$ cat config.mk
export PLATFORM = ihp-sg13g2
export DESIGN_NAME = bus_op_fifo_flat
export DESIGN_NICKNAME = d
export VERILOG_FILES = /design/src/rtl/bus_op_pkg.sv /design/src/rtl/bus_op_fifo_if.sv /design/src/rtl/sync_fifo.sv /design/src/rtl/bus_op_fifo.sv /design/src/flat_wrapper.sv
export SDC_FILE = /design/constraint.sdc
export NUM_CORES = 1
export LEC_CHECK = 0
export BUFFER_PORTS_ARGS = -buffer_cell sg13g2_buf_2
export CAP_MARGIN = 20
export CORE_MARGIN = 18
export CORE_UTILIZATION = 60
export DETAILED_ROUTE_END_ITERATION = 8
export PLACE_DENSITY_LB_ADDON = 0.05
export RECOVER_POWER = 25
export SKIP_CTS_REPAIR_TIMING = 1
export SLEW_MARGIN = 20
export SYNTH_ARGS = -nofsm -noshare
export SYNTH_HDL_FRONTEND = slang
export SYNTH_SLANG_ARGS = --single-unit
$ cat constraint.sdc
create_clock -name clk -period 4.1 [get_ports clk]
set_clock_uncertainty 0.2 [all_clocks]
set_input_delay 0.205 -clock clk [delete_from_list [all_inputs] [get_ports clk]]
set_output_delay 0.205 -clock clk [all_outputs]
set_load 0.01 [all_outputs]
$ cat src/rtl/bus_op_pkg.sv
// rtl/bus_op_pkg.sv - operation encodings and the per-word op/accumulate function
package bus_op_pkg;

    // Widest data bus the shared op function supports; callers zero-extend into it.
    localparam int unsigned MAX_W = 64;

    typedef enum logic [1:0] {
        OP_PASS = 2'b00,
        OP_INV  = 2'b01,
        OP_ACC  = 2'b10,
        OP_ROTL = 2'b11
    } op_e;

    typedef struct packed {
        logic [MAX_W-1:0] result;
        logic [MAX_W-1:0] acc_next;
    } op_res_t;

    // Computes the stored word and the accumulator value that an accepted word
    // would produce. The clear is applied before the add, so a clear arriving
    // with an ACC word starts the sum from zero. For non-ACC words acc_next is
    // the accumulator after any clear.
    function automatic op_res_t apply_op(
        input op_e              op,
        input logic [MAX_W-1:0] data,
        input logic [MAX_W-1:0] acc,
        input logic             clr,
        input int unsigned      width
    );
        logic [MAX_W-1:0] mask;
        logic [MAX_W-1:0] d;
        logic [MAX_W-1:0] base;
        logic [MAX_W-1:0] sum;
        op_res_t          r;

        mask = (width >= MAX_W) ? '1 : ((MAX_W'(1) << width) - MAX_W'(1));
        d    = data & mask;
        base = clr ? '0 : (acc & mask);
        // Carry out of the top bit is dropped by the mask.
        sum  = (base + d) & mask;

        r.result   = d;
        r.acc_next = base;
        case (op)
            OP_INV:  r.result = ~d & mask;
            OP_ACC: begin
                r.result   = sum;
                r.acc_next = sum;
            end
            // MSB wraps around to bit 0.
            OP_ROTL: r.result = ((d << 1) | (d >> (width - 1))) & mask;
            default: r.result = d;
        endcase
        return r;
    endfunction

endpackage

$ cat src/rtl/bus_op_fifo_if.sv
// rtl/bus_op_fifo_if.sv - producer/consumer handshake bundle for bus_op_fifo
// Ports (master = producer+consumer side, slave = bus_op_fifo):
//   in_valid/in_ready/in_op/in_data  producer word and operation
//   acc_clr                          accumulator clear request
//   out_valid/out_ready/out_data     FIFO head towards the consumer
//   count                            FIFO occupancy
interface bus_op_fifo_if #(
    parameter int WIDTH = 8,
    parameter int DEPTH = 4
);
    localparam int CW = $clog2(DEPTH + 1);

    logic             in_valid;
    logic             in_ready;
    logic [1:0]       in_op;
    logic [WIDTH-1:0] in_data;
    logic             acc_clr;
    logic             out_valid;
    logic             out_ready;
    logic [WIDTH-1:0] out_data;
    logic [CW-1:0]    count;

    modport master (
        output in_valid, in_op, in_data, acc_clr, out_ready,
        input  in_ready, out_valid, out_data, count
    );

    modport slave (
        input  in_valid, in_op, in_data, acc_clr, out_ready,
        output in_ready, out_valid, out_data, count
    );

endinterface

$ cat src/rtl/sync_fifo.sv
// rtl/sync_fifo.sv - single-clock FIFO with registered head and occupancy count
// Ports:
//   clk, rst        clock, synchronous active-high reset
//   wr_en, wr_data  write request and word (ignored while full)
//   rd_en           pop request (ignored while empty)
//   rd_data         current head entry
//   count           occupancy, 0..DEPTH
//   full, empty     occupancy flags
module sync_fifo #(
    parameter int WIDTH = 8,
    parameter int DEPTH = 4
) (
    input  logic                         clk,
    input  logic                         rst,
    input  logic                         wr_en,
    input  logic [WIDTH-1:0]             wr_data,
    input  logic                         rd_en,
    output logic [WIDTH-1:0]             rd_data,
    output logic [$clog2(DEPTH+1)-1:0]   count,
    output logic                         full,
    output logic                         empty
);
    localparam int PW = $clog2(DEPTH);
    localparam int CW = $clog2(DEPTH + 1);

    logic [WIDTH-1:0] mem_q [DEPTH];
    logic [WIDTH-1:0] mem_d [DEPTH];
    logic [PW-1:0]    wr_ptr_q, wr_ptr_d;
    logic [PW-1:0]    rd_ptr_q, rd_ptr_d;
    logic [CW-1:0]    count_q, count_d;
    logic             do_wr;
    logic             do_rd;

    assign full    = (count_q == CW'(DEPTH));
    assign empty   = (count_q == '0);
    assign count   = count_q;
    assign rd_data = mem_q[rd_ptr_q];

    assign do_wr = wr_en && !full;
    assign do_rd = rd_en && !empty;

    always_comb begin
        mem_d    = mem_q;
        wr_ptr_d = wr_ptr_q;
        rd_ptr_d = rd_ptr_q;
        count_d  = count_q;

        if (do_wr) begin
            mem_d[wr_ptr_q] = wr_data;
            // DEPTH is a power of two, so the pointer wraps naturally.
            wr_ptr_d = wr_ptr_q + PW'(1);
        end
        if (do_rd) begin
            rd_ptr_d = rd_ptr_q + PW'(1);
        end

        case ({do_wr, do_rd})
            2'b10:   count_d = count_q + CW'(1);
            2'b01:   count_d = count_q - CW'(1);
            default: count_d = count_q;
        endcase
    end

    always_ff @(posedge clk) begin
        if (rst) begin
            for (int i = 0; i < DEPTH; i++) begin
                mem_q[i] <= '0;
            end
            wr_ptr_q <= '0;
            rd_ptr_q <= '0;
            count_q  <= '0;
        end else begin
            mem_q    <= mem_d;
            wr_ptr_q <= wr_ptr_d;
            rd_ptr_q <= rd_ptr_d;
            count_q  <= count_d;
        end
    end

endmodule

$ cat src/rtl/bus_op_fifo.sv
// rtl/bus_op_fifo.sv - per-word bus operation (pass/invert/accumulate/rotate) into a FIFO
// Ports:
//   clk, rst  clock, synchronous active-high reset
//   bus       slave side of bus_op_fifo_if (input word/op, acc_clr, FIFO head, count)
module bus_op_fifo #(
    parameter int WIDTH = 8,
    parameter int DEPTH = 4
) (
    input  logic           clk,
    input  logic           rst,
    bus_op_fifo_if.slave   bus
);
    import bus_op_pkg::*;

    logic [WIDTH-1:0] acc_q, acc_d;
    op_res_t          res;
    logic             unused_res;
    logic             push;
    logic             pop;
    logic             full;
    logic             empty;

    always_comb begin
        res = apply_op(op_e'(bus.in_op), MAX_W'(bus.in_data), MAX_W'(acc_q),
                       bus.acc_clr, WIDTH);
    end

    // Only the low WIDTH bits of the function result are meaningful.
    assign unused_res = ^res;

    // Ready is held low during reset so nothing can be accepted on the reset edge.
    assign bus.in_ready  = !full && !rst;
    assign bus.out_valid = !empty;

    assign push = bus.in_valid && bus.in_ready;
    assign pop  = bus.out_valid && bus.out_ready;

    // A held word (in_valid without ready) must not touch the accumulator,
    // so the ACC update is gated by the actual push.
    always_comb begin
        acc_d = acc_q;
        if (bus.acc_clr) begin
            acc_d = '0;
        end
        if (push && (bus.in_op == OP_ACC)) begin
            acc_d = res.acc_next[WIDTH-1:0];
        end
    end

    always_ff @(posedge clk) begin
        if (rst) begin
            acc_q <= '0;
        end else begin
            acc_q <= acc_d;
        end
    end

    sync_fifo #(
        .WIDTH (WIDTH),
        .DEPTH (DEPTH)
    ) u_fifo (
        .clk     (clk),
        .rst     (rst),
        .wr_en   (push),
        .wr_data (res.result[WIDTH-1:0]),
        .rd_en   (pop),
        .rd_data (bus.out_data),
        .count   (bus.count),
        .full    (full),
        .empty   (empty)
    );

endmodule

$ cat src/flat_wrapper.sv
// flat-port wrapper written by rule: the top's interface ports become plain ports
module bus_op_fifo_flat import bus_op_pkg::*;
#(
    parameter int WIDTH = 8,
    parameter int DEPTH = 4
)
  (clk, rst, bus_in_valid, bus_in_op, bus_in_data, bus_acc_clr, bus_out_ready, bus_in_ready, bus_out_valid, bus_out_data, bus_count);
  bus_op_fifo_if #(.WIDTH(WIDTH), .DEPTH(DEPTH)) bus_i ();
  input  logic clk;
  input  logic rst;
  input wire logic [$bits(bus_i.in_valid)-1:0] bus_in_valid;
  input wire logic [$bits(bus_i.in_op)-1:0] bus_in_op;
  input wire logic [$bits(bus_i.in_data)-1:0] bus_in_data;
  input wire logic [$bits(bus_i.acc_clr)-1:0] bus_acc_clr;
  input wire logic [$bits(bus_i.out_ready)-1:0] bus_out_ready;
  output wire logic [$bits(bus_i.in_ready)-1:0] bus_in_ready;
  output wire logic [$bits(bus_i.out_valid)-1:0] bus_out_valid;
  output wire logic [$bits(bus_i.out_data)-1:0] bus_out_data;
  output wire logic [$bits(bus_i.count)-1:0] bus_count;
  assign bus_i.in_valid = bus_in_valid;
  assign bus_i.in_op = bus_in_op;
  assign bus_i.in_data = bus_in_data;
  assign bus_i.acc_clr = bus_acc_clr;
  assign bus_i.out_ready = bus_out_ready;
  assign bus_in_ready = bus_i.in_ready;
  assign bus_out_valid = bus_i.out_valid;
  assign bus_out_data = bus_i.out_data;
  assign bus_count = bus_i.count;
  bus_op_fifo #(.WIDTH(WIDTH), .DEPTH(DEPTH)) u_core (.clk(clk), .rst(rst), .bus(bus_i));
endmodule
==> impl_metrics.json, run 1 <==
{
  "top_usage_layer": "Metal2",
  "cts_buffers": 9,
  "maxSlewHeadroom_pct": 78.6,
  "max_slew.worst_pin.slew_ps": 537,
  "cts.sink_count": 47,
  "gp_congestion": 0.521,
  "synth-main-ff-cell": "dfrbpq_1",
  "drv_fanout": 0,
  "synth_top_cell_by_area": "dfrbpq_1",
  "max_stage_delay_ps": 400,
  "min_path_type": "in2reg",
  "floorplan.die_area_um2": 18900,
  "report.final.slew_viol_count": 0,
  "detail-route-antenna-nets": 0,
  "path_cells": "a22oi_1 -> o21ai_1 -> a21oi_2 -> a221oi_1 -> mux2_1 -> a221oi_1 -> a21oi_1",
  "drive_gt1_share_pct": 6.94,
  "initial_core_util_pct": 62.3,
  "yosys.cell_types.count": 33,
  "gr-usage-metal3_pct": 12.3,
  "synth_top_cell_area_share_pct": 37.3,
  "netlist_area_um2": 6170,
  "use_metal2_pct": 21.9,
  "powerDensity_nw_per_um2": 146,
  "vias_per_cell": 6.08,
  "final_cells": 504,
  "drc_errors": 0,
  "fin_crit_ps": 2160,
  "timing.final.ws_setup_ps": 1940,
  "yosys_warnings": 1,
  "port_buffers": 27,
  "hold_depth": 4,
  "finalNetCount": 520,
  "htreeDepth": 3,
  "core_area_um2": 9910,
  "synth_area_leaders": "dfrbpq_1 37%, nand2_1 7.8%, o21ai_1 6.9%",
  "die_width_um": 137,
  "fmax_mhz": 464,
  "p_leak_nw": 228,
  "drt_pre_antenna_iters": 4,
  "n_tap_cell": 0,
  "reg2reg_from": "u_core.acc_q[1]",
  "ff2ff_path_depth": 7,
  "cts_tree": "done",
  "yosysMostFrequentCell": "nand2_1",
  "slowest_stage": "a221oi_1",
  "postSynthAreaPerCell_um2": 14.4,
  "rsz0062_at_grt": "false",
  "crit_required_ps": 3990,
  "outcome": "finished clean",
  "wl_per_cell_um": 22.0,
  "drt_iter0_markers": 194,
  "dpl.cell_count": 493,
  "fin_crit_sh_pct": 52.6,
  "cp_max_fo": 5,
  "fin_area_um2": 6640,
  "grt_pass1_wl_um": 18700,
  "antenna-diode-count": 0,
  "worstPathArrival_ps": 2050,
  "ctsRootBufferMaster": "buf_4",
  "metal4_usage_pct": 0.245,
  "dp_hpwl_um": 8800,
  "worst-setup-path-type": "reg2reg",
  "drv_cap": 0,
  "final-hold-violation-count": 0,
  "nFillCells": 516,
  "dpl-instance-area_um2": 6520,
  "critPathMostFrequentCell": "a221oi_1",
  "synthTopCellsByCount": "66 x nand2_1, 47 x dfrbpq_1, 47 x o21ai_1",
  "syn_to_final_growth_pct": 7.71,
  "ir_drop_mv": 2.09,
  "num_rows": 26,
  "antenna_found_initial": 0,
  "r2r-end": "u_core.u_fifo.mem_q[31]",
  "grt_pass1_vias": 3094,
  "tns_ps": 0,
  "dp_slack_ps": 1880,
  "ys_ff_latch": 47,
  "clock_latency_ps": 220,
  "min_to": "u_core.acc_q[0]",
  "grt.overflow.total": 0,
  "vias": 3065,
  "grt_use_total_pct": 8.31,
  "path_clk_slew_ps": 50,
  "routed_wl_um": 11100,
  "reg2reg_slack_ps": 1940,
  "io_pins": 28,
  "min_from": "bus_in_data[0]",
  "setup_viol": 0,
  "syn_inst": 428,
  "grt_max_degree": 9,
  "power.total_mw": 0.970,
  "end_kind": "flip-flop",
  "clk_path_buf_depth": 2,
  "cp-start-kind": "flip-flop",
  "dieHeight_um": 137,
  "ys_seq_area_share_pct": 37.3
}
[per-stage QoR]
step	hold WS (ps)	utilization (%)
after floorplan	66.1	-
after global placement	78.3	65.8
after CTS	-42.2	67.1
final	66.7	67.1
after detailed placement	83.8	65.8
after global routing	55.5	67.1
[critical path, delay by kind of cell (launching register included)]
kind / cells / cell delay [ps]
AOI/OAI and AO/OA: 6 / 1350
muxes: 1 / 250
DFF: 1 / 230
[routing by layer]
| metal | routed length (um) | share of wire [%] |
|---|---|---|
| Metal4 | 561 | 5.1 |
| Metal2 | 5810 | 52 |
| Metal3 | 4710 | 42 |
| Metal5 | 18 | 0.16 |
[worst max-delay path by stage]
| stage | startpoint | endpoint | cells after the start |
|---|---|---|---|
| floorplan | bus_in_data[1] | u_core.u_fifo.mem_q[23] | 10 |
| global placement | bus_in_data[1] | u_core.u_fifo.mem_q[31] | 8 |
| detailed placement | bus_in_data[1] | u_core.u_fifo.mem_q[31] | 8 |
| CTS | u_core.acc_q[1] | u_core.u_fifo.mem_q[31] | 7 |
| global route | u_core.acc_q[1] | u_core.u_fifo.mem_q[7] | 7 |
| finish | u_core.acc_q[1] | u_core.u_fifo.mem_q[31] | 7 |
[cells by family (layout without fill, tap and decap cells)]
| kind of cell | Yosys count | in the layout | synth area share [%] |
|---|---|---|---|
| AO/OA/AOI/OAI | 109 | 109 | 17.6 |
| XOR/XNOR | 15 | 15 | 3.53 |
| buffers and inverters | 53 | 83 | 8.65 |
| flip-flops | 47 | 47 | 37.3 |
| multiplexers | 17 | 17 | 7.59 |
| other | 1 | 47 | 0.118 |
| AND/OR/NAND/NOR | 186 | 186 | 25.1 |
[power by group]
group / switching (mW) / internal, mW
Sequential: 0.00682 / 0.638
Clock: 0.0988 / 0.0816
Combinational: 0.0810 / 0.0638
Total: 0.187 / 0.784
[cells in the final DEF, fill, tap and decap left out, drive strengths merged, types with 7 or more instances in the layout]
master	netlist	routed
nand2	69	69
buf	39	68
o21ai	47	47
dfrbpq	47	47
tiehi	1	47
a21oi	42	42
nor2	38	38
nand3	21	21
and2	15	15
nor3	14	14
inv	13	14
a22oi	10	10
xor2	10	10
mux2	9	9
mux4	8	8
nor2b	8	8
a221oi	7	7
[state kept, by name, summed over array words and instances, names as in the netlist]
register	count
u_core.u_fifo.mem_q	32
u_core.acc_q	8
u_core.u_fifo.count	3
u_core.u_fifo.rd_ptr_q	2
u_core.u_fifo.wr_ptr_q	2
[final cells by class]
type / count / area, um^2 / area share [%]
multi-input combinational: 327 / 3310 / 49.9
sequential: 47 / 2300 / 34.7
timing repair buffer: 60 / 477 / 7.18
tie: 47 / 341 / 5.14
clock buffer: 9 / 131 / 1.97
inverter: 13 / 70.8 / 1.07
clock inverter: 1 / 5.44 / 0.0819
Note: power is estimated with default switching activity, not from simulation.
==> run 2, diff against run 1 <==
--- a/config.mk
+++ b/config.mk
@@ -8,7 +8,7 @@
 export BUFFER_PORTS_ARGS = -buffer_cell sg13g2_buf_2
 export CAP_MARGIN = 20
 export CORE_MARGIN = 18
-export CORE_UTILIZATION = 60
+export CORE_UTILIZATION = 55
 export DETAILED_ROUTE_END_ITERATION = 8
 export PLACE_DENSITY_LB_ADDON = 0.05
 export RECOVER_POWER = 25
==> constraint.sdc (replaced) <==
create_clock -name clk -period 1.85 [get_ports clk]
set_clock_uncertainty 0.2 [all_clocks]
set_input_delay 0.0925 -clock clk [delete_from_list [all_inputs] [get_ports clk]]
set_output_delay 0.0925 -clock clk [all_outputs]
set_load 0.01 [all_outputs]
==> impl_metrics.json, run 2 (synthesis results as in run 1) <==
{
  "outcome": "finished, violations left",
  "violations": "negative hold slack",
  "end_kind": "flip-flop",
  "detail-route-antenna-nets": 0,
  "timing.final.ws_setup_ps": 99.6,
  "fin_area_um2": 6910,
  "final_cells": 531,
  "floorplan.die_area_um2": 20100,
  "grt_pass1_wl_um": 18200,
  "fin_crit_ps": 1750,
  "clkPwrFrac_pct": 18.3,
  "routed_wl_um": 11300,
  "maxSlewHeadroom_pct": 85.0,
  "n_tap_cell": 0,
  "cp-start-kind": "flip-flop",
  "switchingPower_mw": 0.415,
  "drt_iter0_markers": 191,
  "gp_congestion": 0.470,
  "die_width_um": 142,
  "wl_per_cell_um": 21.3,
  "io_pins": 28,
  "report.final.slew_viol_count": 0,
  "worst_hold_slack_ps": -12.2,
  "nFillCells": 635,
  "clock_latency_ps": 230,
  "grt_max_degree": 9,
  "finalNetCount": 547,
  "syn_to_final_growth_pct": 12.0,
  "num_rows": 27,
  "p_leak_nw": 259,
  "cts_buffers": 9,
  "metal4_usage_pct": 0.209,
  "dp_hpwl_um": 9060,
  "worst-setup-path-type": "reg2reg",
  "grt_use_total_pct": 7.85,
  "power.total_mw": 2.16,
  "powerDensity_nw_per_um2": 313,
  "initial_core_util_pct": 57.2,
  "layout.cells.most_common": "nand2_1",
  "top_usage_layer": "Metal2",
  "port_buffers": 27,
  "vias": 3207,
  "crit_required_ps": 1760,
  "grt.overflow.total": 0,
  "ir_drop_mv": 3.95,
  "final-hold-violation-count": 2,
  "ctsRootBufferMaster": "buf_4",
  "min_path_type": "in2reg",
  "setup_viol": 0,
  "antenna_found_initial": 0,
  "dpl-instance-area_um2": 6640,
  "htreeDepth": 3,
  "drv_fanout": 0,
  "clk_path_buf_depth": 2,
  "fmax_mhz": 571,
  "power_frac_seq_pct": 66.3,
  "gr-usage-metal3_pct": 12.5,
  "antenna-diode-count": 0,
  "drt_pre_antenna_iters": 4,
  "regMostFlops": "u_core.u_fifo.mem_q",
  "p_int_mw": 1.75,
  "use_metal2_pct": 19.5,
  "grt_pass1_vias": 3068,
  "largest_reg_flops": 32,
  "core_area_um2": 10800,
  "worstPathArrival_ps": 1660,
  "drv_cap": 0,
  "tns_ps": 0,
  "p_sw_share_pct": 19.2,
  "drc_errors": 0,
  "fin_crit_sh_pct": 94.6,
  "cts_tree": "done",
  "path_clk_slew_ps": 50,
  "cts.sink_count": 47,
  "vias_per_cell": 6.04,
  "p_comb_share_pct": 15.4,
  "final_cell_mix": "66 x nand2_1, 53 x buf_1, 47 x o21ai_1, 47 x tiehi, 46 x dfrbpq_1",
  "dpl.cell_count": 509,
  "cp_max_fo": 4,
  "dieHeight_um": 142,
  "drive_gt1_share_pct": 9.23,
  "dp_slack_ps": -88.5,
  "max_slew.worst_pin.slew_ps": 377
}
-- run 2: cell types whose count changed in the layout (fill, tap and decap cells not counted) --
| cell | previous run | this run |
|---|---|---|
| dfrbpq_1 | 47 | 46 |
| a21oi_1 | 37 | 36 |
| dfrbpq_2 | 0 | 1 |
| buf_2 | 18 | 29 |
| buf_1 | 41 | 53 |
| nand2_2 | 2 | 3 |
| nand2_1 | 67 | 66 |
| dlygate4sd3_1 | 1 | 5 |
| a21oi_2 | 5 | 6 |
-- run 2: worst max-delay path: stages (launching register included) --
cell and delay [ps]:
dfrbpq_2 210, a22oi_1 90, o21ai_1 110, buf_2 110, buf_1 80, nand2_2 60, a221oi_1 140, buf_2 120
buf_1 80, mux2_1 160, a22oi_1 80, buf_2 120, o21ai_1 60
-- run 2: worst paths after layout --
| check | from | to | slack (ps) | depth (start not counted) |
|---|---|---|---|---|
| hold reg to reg | u_core.u_fifo.mem_q[6] | u_core.u_fifo.mem_q[6] | 90 | 2 |
| setup reg to reg | u_core.acc_q[1] | u_core.u_fifo.mem_q[22] | 100 | 12 |
| hold / removal | bus_in_valid | u_core.u_fifo.wr_ptr_q[0] | -10 | 4 |
| setup / recovery | u_core.acc_q[1] | u_core.u_fifo.mem_q[22] | 100 | 12 |
-- run 2: area by class of cell --
| type | count | area (um^2) | share of cell area, % |
|---|---|---|---|
| inverter | 13 | 70.8 | 1.02 |
| tie | 47 | 341 | 4.94 |
| clock buffer | 9 | 131 | 1.89 |
| timing repair buffer | 87 | 729 | 10.6 |
| clock inverter | 1 | 5.44 | 0.0788 |
| sequential | 47 | 2300 | 33.4 |
| multi-input combinational | 327 | 3320 | 48.1 |
-- run 2: power by group through the flow --
stage          logic (mW)  registers [mW]  clock network, mW
5_1_grt             0.366            1.44              0.455
3_5_place_dp        0.323            1.45                  0
4_1_cts             0.324            1.44              0.418
2_1_floorplan       0.263            1.44                  0
6_report            0.332            1.44              0.396
3_3_place_gp        0.320            1.45                  0
-- run 2: metal layers --
layer	wire, um	part of all wire, %
Metal5	0	0
Metal4	504	4.5
Metal2	5790	51
Metal3	4990	44
-- run 2: through the flow --
stage / hold WS [ps] / util [%]
2_1_floorplan: 45.6 / -
3_3_place_gp: 77.7 / 61.6
3_5_place_dp: 80.7 / 61.6
4_1_cts: -152 / 62.9
5_1_grt: 3.68 / 64.1
6_report: -12.2 / 64.1
==> run 3, diff against run 2 <==
--- a/config.mk
+++ b/config.mk
@@ -8,10 +8,12 @@
 export BUFFER_PORTS_ARGS = -buffer_cell sg13g2_buf_2
 export CAP_MARGIN = 20
 export CORE_MARGIN = 18
-export CORE_UTILIZATION = 55
+export CORE_UTILIZATION = 56
+export CTS_BUF_LIST = sg13g2_buf_8
+export CTS_CLUSTER_SIZE = 7
 export DETAILED_ROUTE_END_ITERATION = 8
 export PLACE_DENSITY_LB_ADDON = 0.05
-export RECOVER_POWER = 25
+export RECOVER_POWER = 100
 export SKIP_CTS_REPAIR_TIMING = 1
 export SLEW_MARGIN = 20
 export SYNTH_ARGS = -nofsm -noshare
==> impl_metrics.json, run 3 (synthesis results as in run 1) <==
{
  "grt.overflow.total": 0,
  "regMostFlops": "u_core.u_fifo.mem_q",
  "power.total_mw": 2.38,
  "slowest_stage": "a221oi_1",
  "worst_hold_slack_ps": -1.63,
  "path_cells": "a22oi_1 -> o21ai_1 -> buf_2 -> a21oi_2 -> a221oi_1 -> buf_2 -> mux2_1 -> a22oi_1 -> o21ai_1",
  "setup_viol": 0,
  "drc_errors": 0,
  "min_path_type": "in2reg",
  "dp_slack_ps": -61.7,
  "routed_wl_um": 11700,
  "grt_max_degree": 9,
  "grt_pass1_vias": 3124,
  "ir_drop_mv": 5.91,
  "dieHeight_um": 141,
  "htreeDepth": 3,
  "drt_pre_antenna_iters": 4,
  "core_area_um2": 10700,
  "top_usage_layer": "Metal2",
  "finalNetCount": 536,
  "maxSlewHeadroom_pct": 82.9,
  "drv_cap": 0,
  "end_kind": "flip-flop",
  "clock_latency_ps": 180,
  "p_leak_nw": 261,
  "die_width_um": 141,
  "gr-usage-metal3_pct": 13.1,
  "timing.final.ws_setup_ps": 88.2,
  "report.final.slew_viol_count": 0,
  "worst-setup-path-type": "reg2reg",
  "outcome": "finished, violations left",
  "dp_hpwl_um": 9130,
  "drv_fanout": 0,
  "antenna_found_initial": 0,
  "port_buffers": 27,
  "final_cell_mix": "67 x nand2_1, 55 x buf_1, 47 x o21ai_1, 47 x tiehi, 46 x dfrbpq_1",
  "syn_to_final_growth_pct": 11.1,
  "gp_congestion": 0.504,
  "tns_ps": 0,
  "rsz0062_at_grt": "false",
  "powerDensity_nw_per_um2": 348,
  "wl_per_cell_um": 22.4,
  "max_slew.worst_pin.slew_ps": 429,
  "cp-start-kind": "flip-flop",
  "worstPathBufferInverterCount": 2,
  "initial_core_util_pct": 57.7,
  "cts_tree": "done",
  "io_pins": 28,
  "fmax_mhz": 568,
  "clk_path_buf_depth": 2,
  "ctsRootBufferMaster": "buf_8",
  "cp_max_fo": 5,
  "fin_area_um2": 6850,
  "vias_per_cell": 6.06,
  "antenna-diode-count": 0,
  "metal4_usage_pct": 0,
  "cts_buffers": 9,
  "dpl.cell_count": 506,
  "final-hold-violation-count": 1,
  "fin_crit_ps": 1760,
  "final_core_util_pct": 64.2,
  "floorplan.die_area_um2": 19900,
  "layout.cells.most_common": "nand2_1",
  "vias": 3149,
  "largest_reg_flops": 32,
  "drive_gt1_share_pct": 7.50,
  "path_clk_slew_ps": 30,
  "use_metal2_pct": 21.6,
  "worstPathArrival_ps": 1610,
  "dpl-instance-area_um2": 6610,
  "violations": "negative hold slack",
  "grt_use_total_pct": 8.42,
  "detail-route-antenna-nets": 0,
  "num_rows": 27,
  "final_cells": 520,
  "max_stage_delay_ps": 230,
  "cts.sink_count": 47,
  "drt_iter0_markers": 233,
  "n_tap_cell": 0,
  "cp_top_family": "compound AO/OA/AOI/OAI gates",
  "crit_required_ps": 1700,
  "fin_crit_sh_pct": 95.2,
  "grt_pass1_wl_um": 18800
}
run 3: cell types whose count changed in the layout (fill, tap and decap cells not counted), sizes merged:
cell	change
dlygate4sd3	-4
buf	-7
run 3: power breakdown:
| group | switching [mW] | total, mW | internal, mW |
|---|---|---|---|
| Sequential | 0.0158 | 1.44 | 1.42 |
| Combinational | 0.184 | 0.330 | 0.146 |
| Clock | 0.258 | 0.617 | 0.359 |
| Total | 0.458 | 2.38 | 1.93 |
run 3: routing by layer:
metal,wire length [um],vias to the layer above
Metal1,-,1655
Metal2,6040,1417
Metal3,5120,77
Metal4,508,0
Metal5,0,-
run 3: tightest hold or removal path: stages:
cell and delay, ps:
buf_2 80, nand3_1 60, xor2_1 70, nor2_1 30
run 3: area by class of cell:
type,instances,area [um^2]
Fill cell,596,3830
Clock inverter,1,5.44
Inverter,13,70.8
Tie cell,47,341
Clock buffer,9,212
Multi-Input combinational cell,327,3320
Timing Repair Buffer,76,597
Sequential cell,47,2300
run 3: final timing paths:
| kind | startpoint | to | slack (ps) | cells past startpoint |
|---|---|---|---|---|
| worst min-delay path | bus_out_ready | u_core.u_fifo.rd_ptr_q[1] | -2 | 4 |
| worst max-delay path | u_core.acc_q[1] | u_core.u_fifo.mem_q[14] | 90 | 9 |
| worst min register to register | u_core.u_fifo.mem_q[12] | u_core.u_fifo.mem_q[12] | 90 | 2 |
| worst max register to register | u_core.acc_q[1] | u_core.u_fifo.mem_q[14] | 90 | 9 |
